==> config.mk <==
export PLATFORM = asap7
export DESIGN_NAME = carry_lookahead_adder
export DESIGN_NICKNAME = d
export VERILOG_FILES = /design/src/rtl/cla_pkg.sv /design/src/rtl/cla_block4.sv /design/src/rtl/carry_lookahead_adder.sv
export SDC_FILE = /design/constraint.sdc
export NUM_CORES = 1
export LEC_CHECK = 0
export BUFFER_PORTS_ARGS = -buffer_cell BUFx2_ASAP7_75t_R
export CAP_MARGIN = 20
export CORE_MARGIN = 1
export CORE_UTILIZATION = 50
export CORNER = TC
export CTS_CLUSTER_DIAMETER = 25
export DETAILED_ROUTE_END_ITERATION = 12
export PLACE_DENSITY = 0.94
export SLEW_MARGIN = 30
export SYNTH_ARGS = -nofsm -noshare
export SYNTH_HDL_FRONTEND = slang
export SYNTH_SLANG_ARGS = --single-unit
==> constraint.sdc <==
# times in ps, capacitances in fF
create_clock -name clk -period 480 [get_ports clk]
set_clock_uncertainty 10 [all_clocks]
set_input_delay 72 -clock clk [delete_from_list [all_inputs] [get_ports clk]]
set_output_delay 72 -clock clk [all_outputs]
set_load 0.5 [all_outputs]
==> src/rtl/cla_pkg.sv <==
// Shared constants and width helpers for the two-level carry-lookahead adder.
package cla_pkg;

  localparam int unsigned CLA_BLOCK_W = 4;

  // Operand width rounded up to a whole number of lookahead blocks.
  function automatic int unsigned cla_pad_width(int unsigned width);
    return ((width + CLA_BLOCK_W - 1) / CLA_BLOCK_W) * CLA_BLOCK_W;
  endfunction

  function automatic int unsigned cla_num_blocks(int unsigned width);
    return (width + CLA_BLOCK_W - 1) / CLA_BLOCK_W;
  endfunction

endpackage

==> src/rtl/cla_block4.sv <==
// 4-bit carry-lookahead block: internal carries from cin, plus group generate/propagate
// for the second-level lookahead unit.
module cla_block4 (
  input  logic [3:0] a_i,
  input  logic [3:0] b_i,
  input  logic       cin_i,
  output logic [3:0] s_o,
  output logic       g_o,
  output logic       p_o
);

  logic [3:0] g;
  logic [3:0] p;
  logic [3:0] c;

  assign g = a_i & b_i;
  assign p = a_i ^ b_i;

  assign c[0] = cin_i;
  assign c[1] = g[0] | (p[0] & cin_i);
  assign c[2] = g[1] | (p[1] & g[0]) | (p[1] & p[0] & cin_i);
  assign c[3] = g[2] | (p[2] & g[1]) | (p[2] & p[1] & g[0]) | (p[2] & p[1] & p[0] & cin_i);

  assign s_o = p ^ c;

  // Group terms deliberately exclude cin so the upper level never loops back through a block.
  assign g_o = g[3] | (p[3] & g[2]) | (p[3] & p[2] & g[1]) | (p[3] & p[2] & p[1] & g[0]);
  assign p_o = &p;

endmodule

==> src/rtl/carry_lookahead_adder.sv <==
// Unsigned WIDTH-bit adder with 4-bit lookahead blocks, a second-level lookahead unit and a
// registered WIDTH+1-bit sum (carry-out in the MSB).
module carry_lookahead_adder
  import cla_pkg::*;
#(
  parameter int unsigned WIDTH = 9
) (
  input  logic             clk,
  input  logic             reset_n,
  input  logic [WIDTH-1:0] addend_0,
  input  logic [WIDTH-1:0] addend_1,
  output logic [WIDTH:0]   sum
);

  localparam int unsigned PadW   = cla_pad_width(WIDTH);
  localparam int unsigned NumBlk = cla_num_blocks(WIDTH);

  logic [PadW-1:0] a_pad;
  logic [PadW-1:0] b_pad;
  logic [PadW-1:0] s_pad;
  logic [NumBlk-1:0] grp_g;
  logic [NumBlk-1:0] grp_p;
  logic [NumBlk:0]   blk_c;
  logic [PadW:0]     ext;
  logic              unused_ext;
  logic [WIDTH:0]    sum_d;
  logic [WIDTH:0]    sum_q;

  always_comb begin
    a_pad = '0;
    b_pad = '0;
    a_pad[WIDTH-1:0] = addend_0;
    b_pad[WIDTH-1:0] = addend_1;
  end

  for (genvar i = 0; i < NumBlk; i++) begin : g_blk
    cla_block4 u_blk (
      .a_i  (a_pad[i*CLA_BLOCK_W +: CLA_BLOCK_W]),
      .b_i  (b_pad[i*CLA_BLOCK_W +: CLA_BLOCK_W]),
      .cin_i(blk_c[i]),
      .s_o  (s_pad[i*CLA_BLOCK_W +: CLA_BLOCK_W]),
      .g_o  (grp_g[i]),
      .p_o  (grp_p[i])
    );
  end

  // Second level: every block carry is a flat sum of products of G/P, with c0 = 0.
  always_comb begin
    blk_c = '0;
    for (int j = 0; j < int'(NumBlk); j++) begin
      logic acc;
      acc = 1'b0;
      for (int k = 0; k <= j; k++) begin
        logic term;
        term = grp_g[k];
        for (int m = k + 1; m <= j; m++) begin
          term = term & grp_p[m];
        end
        acc = acc | term;
      end
      blk_c[j+1] = acc;
    end
  end

  // Pad bits are zero, so bit WIDTH of the padded sum is exactly the carry out of bit WIDTH-1;
  // when WIDTH fills the last block that bit is the final block carry.
  assign ext        = {blk_c[NumBlk], s_pad};
  assign sum_d      = ext[WIDTH:0];
  assign unused_ext = ^ext;

  always_ff @(posedge clk or negedge reset_n) begin
    if (!reset_n) begin
      sum_q <= '0;
    end else begin
      sum_q <= sum_d;
    end
  end

  assign sum = sum_q;

endmodule

==> impl_metrics.json, run 1 <==
{
  "io_pins": 30,
  "synth_xor_area_frac": 0.175,
  "postSynthAreaPerCell_um2": 0.154,
  "place_hpwl_um": 116,
  "setup_ws_ps": 149,
  "dieHeight_um": 6.08,
  "ir_drop_uv": 1530,
  "cts-root-buf": "BUFx2",
  "core_um2": 15.3,
  "num_vias": 533,
  "yosys-top-cells-area": "DFFASRHQNx1 (46%), XNOR2x2 (13%), FAx1 (9.8%)",
  "grt_max_degree": 11,
  "nFillCells": 90,
  "synth.top_cell.area_share": 0.455,
  "drcViolationCount": 0,
  "cts_tree": "done",
  "synth_compound_area_frac": 0.0753,
  "netlist_area_um2": 8.33,
  "grt_overflow": 0,
  "yosysWarnings": 1,
  "setup_tns_ps": 0,
  "cp_max_fo": 2,
  "ys_seq_area_frac": 0.455,
  "finalMaxSlewViolations": 0,
  "largest_reg_flops": 10,
  "cts.htree.levels": 1,
  "startpoint": "addend_0[0]",
  "max_cap_viol_count": 0,
  "yosys.area_share.simple": 0.0420,
  "tightest_slew_ps": 58.4,
  "start_util": 0.544,
  "min_period_ps": 331,
  "hp-class": "in2async",
  "dieArea_um2": 37.0,
  "yosysTopAreaCell": "DFFASRHQNx1",
  "ys_types": 16,
  "detail_route.vias_per_cell": 4.33,
  "cts.sinks": 10,
  "cts_resized": 0,
  "worstSetupEndpoint": "sum[8]$_DFF_PN0_",
  "cts_inserted_buffers": 3,
  "drive_above_1_share": 0.505,
  "ys.flop_type": "DFFASRHQNx1",
  "synth.most_common_cell": "INVx1",
  "place_inst": 120,
  "rsz0062_at_grt": "no",
  "ys_async_sr_fraction": 1.00,
  "p_leak_nw": 6.82,
  "cts_setup_buffers": 0,
  "timing_worst_setup_path_type": "in2reg",
  "fp-row-count": 14,
  "drt-pass1-iter-count": 2,
  "synthCells": 54,
  "wire_per_inst_um": 1.03,
  "end_kind": "flop",
  "syn2layout_area_growth_pct": 42.6,
  "grt_pass1_vias": 560,
  "drt_iter0_markers": 3,
  "place_congestion": 0.475,
  "start_kind": "input port",
  "ys_ff_latch": 10,
  "synthAdderAreaFrac": 0.145,
  "diodes": 0,
  "cp_data_arrival_time_ps": 340,
  "power.total_mw": 0.0652,
  "antenna_left": 0,
  "whs_ps": 20.0,
  "hold_buffers": 0,
  "dp_slack_ps": 109,
  "fin_nets": 121,
  "ys_top_cells_by_count": "INVx1 (16), DFFASRHQNx1 (10), XNOR2x2 (7)",
  "portBuffers": 29,
  "power_density_nw_per_um2": 5490,
  "final_cells": 123,
  "status": "completed",
  "clk_pin_slew_worst_paths_ps": 16,
  "setup_viol": 0,
  "grt_usage": 0.0511,
  "finalHoldViolations": 0,
  "timing.fmax_ghz": 3.02,
  "dieWidth_um": 6.08,
  "clock_path_buffers": 2,
  "crit_required_ps": 489,
  "synth_comb_area_leader": "XOR/XNOR gates",
  "layout_worst_path_cycle_share": 0.690,
  "grt_pass1_wl_um": 220,
  "finalWirelength_um": 127,
  "maxSlewHeadroom": 0.818
}
[how the worst min path moves through the flow]
stage	startpoint	endpoint	slack, ps	cells past startpoint
2_1_floorplan	reset_n	sum[0]$_DFF_PN0_	41	0
3_3_place_gp	reset_n	sum[1]$_DFF_PN0_	63	1
3_5_place_dp	reset_n	sum[0]$_DFF_PN0_	64	1
4_1_cts	reset_n	sum[1]$_DFF_PN0_	21	1
5_1_grt	reset_n	sum[1]$_DFF_PN0_	20	1
6_report	reset_n	sum[2]$_DFF_PN0_	20	1
[power breakdown]
| part | switching (mW) | internal [mW] |
|---|---|---|
| combinational | 0.0100 | 0.0135 |
| sequential | 0.00117 | 0.0271 |
| clock | 0.00701 | 0.00640 |
| total | 0.0182 | 0.0470 |
[layer usage]
metal / vias to the layer above / GRT usage / wire length (um) / share of wire
M1: 217 / - / - / -
M2: 264 / 0.0657 / 28 / 0.22
M3: 34 / 0.105 / 67 / 0.53
M4: 18 / 0.0236 / 14 / 0.11
M5: 0 / 0.0607 / 17 / 0.13
M6: 0 / 0 / 0 / 0
M7: - / 0 / 0 / 0
[area by class of cell]
cell class	instances	area [um^2]	share of cell area
sequential	10	3.79	0.319
multi-input combinational	25	3.65	0.307
timing repair buffer	29	2.11	0.178
inverter	18	0.846	0.0713
tap	28	0.816	0.0688
tie	10	0.437	0.0369
clock buffer	3	0.219	0.0184
[per-stage QoR]
step           utilization  area, um^2
3_5_place_dp         0.761        11.6
2_1_floorplan            -        8.72
4_1_cts              0.775        11.9
3_3_place_gp         0.761        11.6
6_report             0.775        11.9
5_1_grt              0.775        11.9
[placed cells by master (no fill, tap or decap)]
master and instances:
FAx1 4, XOR2x2 1, XNOR2x1 1, MAJx2 3, OAI22x1 1, AO221x1 1, NAND2x1 3, INVx3 2
AND2x2 1, DFFASRHQNx1 10, INVx1 16, XNOR2x2 7, AOI21x1 1, OA21x2 1, OA211x2 1, BUFx2 32
TIEHIx1 10
[cell families (layout without fill, tap and decap cells)]
group / after synthesis / in the layout
AO/OA/AOI/OAI: 5 / 5
XOR/XNOR: 9 / 9
adder cells (fa/ha/maj): 7 / 7
buffers and inverters: 18 / 50
flip-flops: 10 / 10
other: 1 / 10
AND/OR/NAND/NOR: 4 / 4
[critical path: stages]
cell and delay [ps]:
BUFx2 17, AND2x2 22, FAx1 33, MAJx2 37, AO221x1 27, NAND2x1 14
MAJx2 34, MAJx2 31, FAx1 40, INVx1 13
Note: power is estimated with default switching activity, not from simulation.
==> run 2, diff against run 1 <==
Settings changed: CORE_UTILIZATION 50 to 46, PLACE_DENSITY 0.94 to 0.88.
Clock period 480 ps to 340 ps, I/O delays scaled along.
==> run 2 against run 1 <==
Effect of this change:
- first-iteration DRC count increased to 3.0 times the previous value
- wire length decreased by 8.7%
- combinational power increased by 47%
- largest power group unchanged
==> impl_metrics.json, run 2 (synthesized netlist as in run 1, its figures left out) <==
{
  "num_vias": 540,
  "startpoint": "addend_0[0]",
  "cts_inserted_buffers": 3,
  "p_int_mw": 0.0676,
  "layout_worst_path_cycle_share": 0.893,
  "min_period_ps": 304,
  "clockPowerShare": 0.201,
  "syn2layout_area_growth_pct": 47.3,
  "drt-pass1-iter-count": 2,
  "dieArea_um2": 39.1,
  "end_kind": "flop",
  "mostFrequentLayoutCells": "BUFx2 (33), INVx1 (16), DFFASRHQNx1 (10), TIEHIx1 (10), XNOR2x2 (7)",
  "grt_max_degree": 11,
  "setup_tns_ps": 0,
  "cp_max_fo": 2,
  "timing.fmax_ghz": 3.29,
  "setup_viol": 0,
  "cts.htree.levels": 1,
  "drt_iter0_markers": 9,
  "grt_pass1_wl_um": 209,
  "cts.sinks": 10,
  "detail_route.vias_per_cell": 4.19,
  "dieHeight_um": 6.25,
  "fin_nets": 125,
  "cts-root-buf": "BUFx2",
  "place_hpwl_um": 115,
  "clk_pin_slew_worst_paths_ps": 16,
  "finalMaxSlewViolations": 0,
  "grt_usage": 0.0445,
  "dieWidth_um": 6.25,
  "antenna_left": 0,
  "p_leak_nw": 7.20,
  "timing_worst_setup_path_type": "in2reg",
  "cts_setup_buffers": 0,
  "grt_pass1_vias": 587,
  "wire_per_inst_um": 0.899,
  "place_congestion": 0.481,
  "drive_above_1_share": 0.525,
  "start_util": 0.488,
  "final_common_cell": "BUFx2",
  "portBuffers": 29,
  "nFillCells": 103,
  "start_kind": "input port",
  "maxSlewHeadroom": 0.815,
  "crit_required_ps": 349,
  "largest_reg_flops": 10,
  "tightest_slew_ps": 59.3,
  "finalHoldViolations": 0,
  "fp-row-count": 15,
  "hp-class": "in2async",
  "drcViolationCount": 0,
  "p_seq_frac": 0.428,
  "cts_resized": 0,
  "cts_tree": "done",
  "netSwitchingFraction": 0.274,
  "max_cap_viol_count": 0,
  "io_pins": 30,
  "rsz0062_at_grt": "no",
  "diodes": 0,
  "status": "completed",
  "ir_drop_uv": 2310,
  "power_density_nw_per_um2": 7600,
  "finalWirelength_um": 116,
  "netSwitchingPower_mw": 0.0255,
  "grt_overflow": 0,
  "clock_path_buffers": 2,
  "power_frac_comb": 0.370,
  "power.total_mw": 0.0932,
  "core_um2": 17.1,
  "cp_data_arrival_time_ps": 312
}
run 2: changes by cell type in the layout (fill, tap and decap cells not counted), sizes merged:
cell | before | now
BUF | 32 | 36
run 2: path summary, 6_finish.rpt:
check,endpoint,cells after the start,slack [ps]
worst max-delay path,sum[8]$_DFF_PN0_,10,36
worst min-delay path,sum[0]$_DFF_PN0_,2,15
max in group asynchronous,sum[9]$_DFF_PN0_,2,290
min in group clk,sum[0]$_DFF_PN0_,2,29
run 2: critical path, cell delays in order:
cell and delay [ps]:
BUFx2 17, AND2x2 22, FAx1 33, MAJx2 37
AO221x1 27, NAND2x1 13, MAJx2 31, MAJx2 30
FAx1 38, INVx1 12
run 2: metal layers:
layer	vias up	share of wire	global-route usage	wire, um
M7	-	0	0	0
M6	0	0	0	0
M5	0	0.095	0.0392	11
M4	16	0.16	0.0255	18
M3	37	0.47	0.0860	55
M2	260	0.27	0.0712	31
M1	227	-	-	-
run 2: area by class of cell:
cell class / instances / area [um^2] / area share
inverters: 18 / 0.846 / 0.0690
repair buffers: 33 / 2.45 / 0.200
clock buffers: 3 / 0.219 / 0.0178
tie cells: 10 / 0.437 / 0.0357
well taps: 30 / 0.875 / 0.0713
multi-input cells: 25 / 3.65 / 0.297
flip-flops and latches: 10 / 3.79 / 0.309
run 2: metrics by stage:
| stage | instance area, um^2 | util | hold slack [ps] | cells | setup slack [ps] |
|---|---|---|---|---|---|
| after global routing | 12.3 | 0.719 | 14.6 | 129 | 27.9 |
| after floorplan | 8.72 | - | 19.8 | 63 | 20.5 |
| after detailed placement | 12.0 | 0.702 | 42.5 | 125 | -6.28 |
| after CTS | 12.3 | 0.719 | 15.2 | 129 | 35.6 |
| after global placement | 12.0 | 0.702 | 42.4 | 125 | 0.273 |
| final | 12.3 | 0.719 | 15.4 | 129 | 36.4 |
run 2: what timing repair did:
item | in CTS | in global routing
endpoints found under the setup margin | 0 | 0
endpoints found under the hold margin | 5 | 0
hold buffers | 1 | 0
run 2: power by group through the flow:
stage | Combinational, mW | Sequential, mW | Clock, mW
final | 0.0345 | 0.0399 | 0.0188
after CTS | 0.0350 | 0.0400 | 0.0190
after global placement | 0.0343 | 0.0406 | 0
after floorplan | 0.0191 | 0.0405 | 0
after detailed placement | 0.0347 | 0.0407 | 0
after global routing | 0.0367 | 0.0403 | 0.0203
==> run 3, diff against run 2 <==
Settings changed: PLACE_DENSITY 0.88 to 0.85.
==> run 3 against run 2 <==
Effect of this change:
- sequential cell count is the same
- largest cell class unchanged
- global-route usage grew 0.14 points
- die area is the same
- sequential power is essentially flat
- wire length shrank 2.6%
- via count grew 0.74%
- largest power group unchanged
- power grew 0.35%
- non-clock buffer count grew 1
- final cell count grew 0.78%
- critical path type unchanged
- first-iteration DRC count grew 67%
- critical endpoint unchanged
- core utilization grew 0.51 points
==> impl_metrics.json, run 3 (synthesized netlist as in run 1, its figures left out) <==
{
  "power_frac_comb": 0.370,
  "hp-class": "in2async",
  "clockPowerShare": 0.202,
  "startpoint": "addend_0[0]",
  "cts-root-buf": "BUFx2",
  "grt_pass1_vias": 605,
  "grt_overflow": 0,
  "rsz0062_at_grt": "no",
  "finalMaxSlewViolations": 0,
  "max_cap_viol_count": 0,
  "grt_usage": 0.0459,
  "timing.fmax_ghz": 3.33,
  "drt_iter0_markers": 15,
  "cts.htree.levels": 1,
  "worstSetupEndpoint": "sum[8]$_DFF_PN0_",
  "detail_route.vias_per_cell": 4.18,
  "cts_setup_buffers": 0,
  "finalInstanceArea_um2": 12.3,
  "io_pins": 30,
  "p_int_mw": 0.0678,
  "dieHeight_um": 6.25,
  "cts.sinks": 10,
  "layout_worst_path_cycle_share": 0.883,
  "dieArea_um2": 39.1,
  "hold_buffers": 1,
  "grt_max_degree": 11,
  "p_seq_frac": 0.428,
  "cts_resized": 0,
  "clock_path_buffers": 2,
  "place_congestion": 0.480,
  "largest_reg_flops": 10,
  "fin_nets": 126,
  "status": "completed",
  "num_vias": 544,
  "min_period_ps": 300,
  "finalHoldViolations": 0,
  "mostFrequentLayoutCells": "BUFx2 (33), INVx1 (16), DFFASRHQNx1 (10), TIEHIx1 (10), XNOR2x2 (7)",
  "clk_pin_slew_worst_paths_ps": 16,
  "cp_data_arrival_time_ps": 310,
  "syn2layout_area_growth_pct": 48.3,
  "drcViolationCount": 0,
  "drive_above_1_share": 0.530,
  "end_kind": "flop",
  "maxSlewHeadroom": 0.819,
  "whs_ps": 14.9,
  "finalWirelength_um": 113,
  "setup_viol": 0,
  "wire_per_inst_um": 0.869,
  "final_common_cell": "BUFx2",
  "timing_worst_setup_path_type": "in2reg",
  "power_density_nw_per_um2": 7570,
  "p_leak_nw": 7.30,
  "antenna_left": 0,
  "dieWidth_um": 6.25,
  "portBuffers": 29,
  "netSwitchingPower_mw": 0.0257,
  "cts_inserted_buffers": 3,
  "cp_max_fo": 2,
  "start_util": 0.488,
  "drt-pass1-iter-count": 2,
  "nFillCells": 96,
  "core_um2": 17.1,
  "ir_drop_uv": 1990,
  "fp-row-count": 15,
  "cts_tree": "done",
  "grt_pass1_wl_um": 208,
  "place_area_um2": 12.1,
  "crit_required_ps": 350,
  "netSwitchingFraction": 0.274,
  "final_core_util": 0.724,
  "tightest_slew_ps": 58.0,
  "diodes": 0,
  "start_kind": "input port",
  "place_hpwl_um": 112
}
## run 3: per-layer routing
metal	part of all wire	global-route usage	up-vias	wire length [um]
M5	0.14	0.0558	0	16
M3	0.45	0.0869	37	51
M1	-	-	228	-
M6	0	0	0	0
M4	0.18	0.0301	17	20
M2	0.22	0.0585	262	25
M7	0	0	-	0
## run 3: worst max-delay path, cell delays in order
cell     delay [ps]
BUFx2            16
AND2x2           22
FAx1             33
MAJx2            37
AO221x1          27
NAND2x1          13
MAJx2            31
MAJx2            30
FAx1             37
INVx1            12
## run 3: worst min path at each step
| stage | end | slack [ps] | cells past startpoint |
|---|---|---|---|
| 2_1_floorplan | sum[0]$_DFF_PN0_ | 20 | 0 |
| 3_3_place_gp | sum[0]$_DFF_PN0_ | 42 | 1 |
| 3_5_place_dp | sum[0]$_DFF_PN0_ | 43 | 1 |
| 4_1_cts | sum[7]$_DFF_PN0_ | 15 | 2 |
| 5_1_grt | sum[0]$_DFF_PN0_ | 14 | 2 |
| 6_report | sum[7]$_DFF_PN0_ | 15 | 2 |
## run 3: through the flow
| step | total power [mW] | TNS [ps] | cells | setup slack (ps) |
|---|---|---|---|---|
| floorplan | 0.0596 | 0 | 63 | 20.5 |
| global placement | 0.0751 | -2.42 | 126 | -2.42 |
| detailed placement | 0.0756 | -1.42 | 126 | -1.42 |
| CTS | 0.0943 | 0 | 130 | 39.2 |
| global route | 0.0975 | 0 | 130 | 32.6 |
| finish | 0.0935 | 0 | 130 | 39.7 |
## run 3: layout make-up
cell class / instances / area, um^2 / area share
tap: 30 / 0.875 / 0.0708
timing repair buffer: 34 / 2.54 / 0.205
sequential: 10 / 3.79 / 0.307
clock buffer: 3 / 0.219 / 0.0177
inverter: 18 / 0.846 / 0.0685
tie: 10 / 0.437 / 0.0354
multi-input combinational: 25 / 3.65 / 0.295
## run 3: power groups by stage
| stage | logic [mW] | registers, mW | clock network (mW) |
|---|---|---|---|
| 6_report | 0.0346 | 0.0400 | 0.0189 |
| 5_1_grt | 0.0367 | 0.0402 | 0.0205 |
| 3_5_place_dp | 0.0348 | 0.0408 | 0 |
| 4_1_cts | 0.0351 | 0.0401 | 0.0192 |
| 3_3_place_gp | 0.0345 | 0.0406 | 0 |
| 2_1_floorplan | 0.0191 | 0.0405 | 0 |
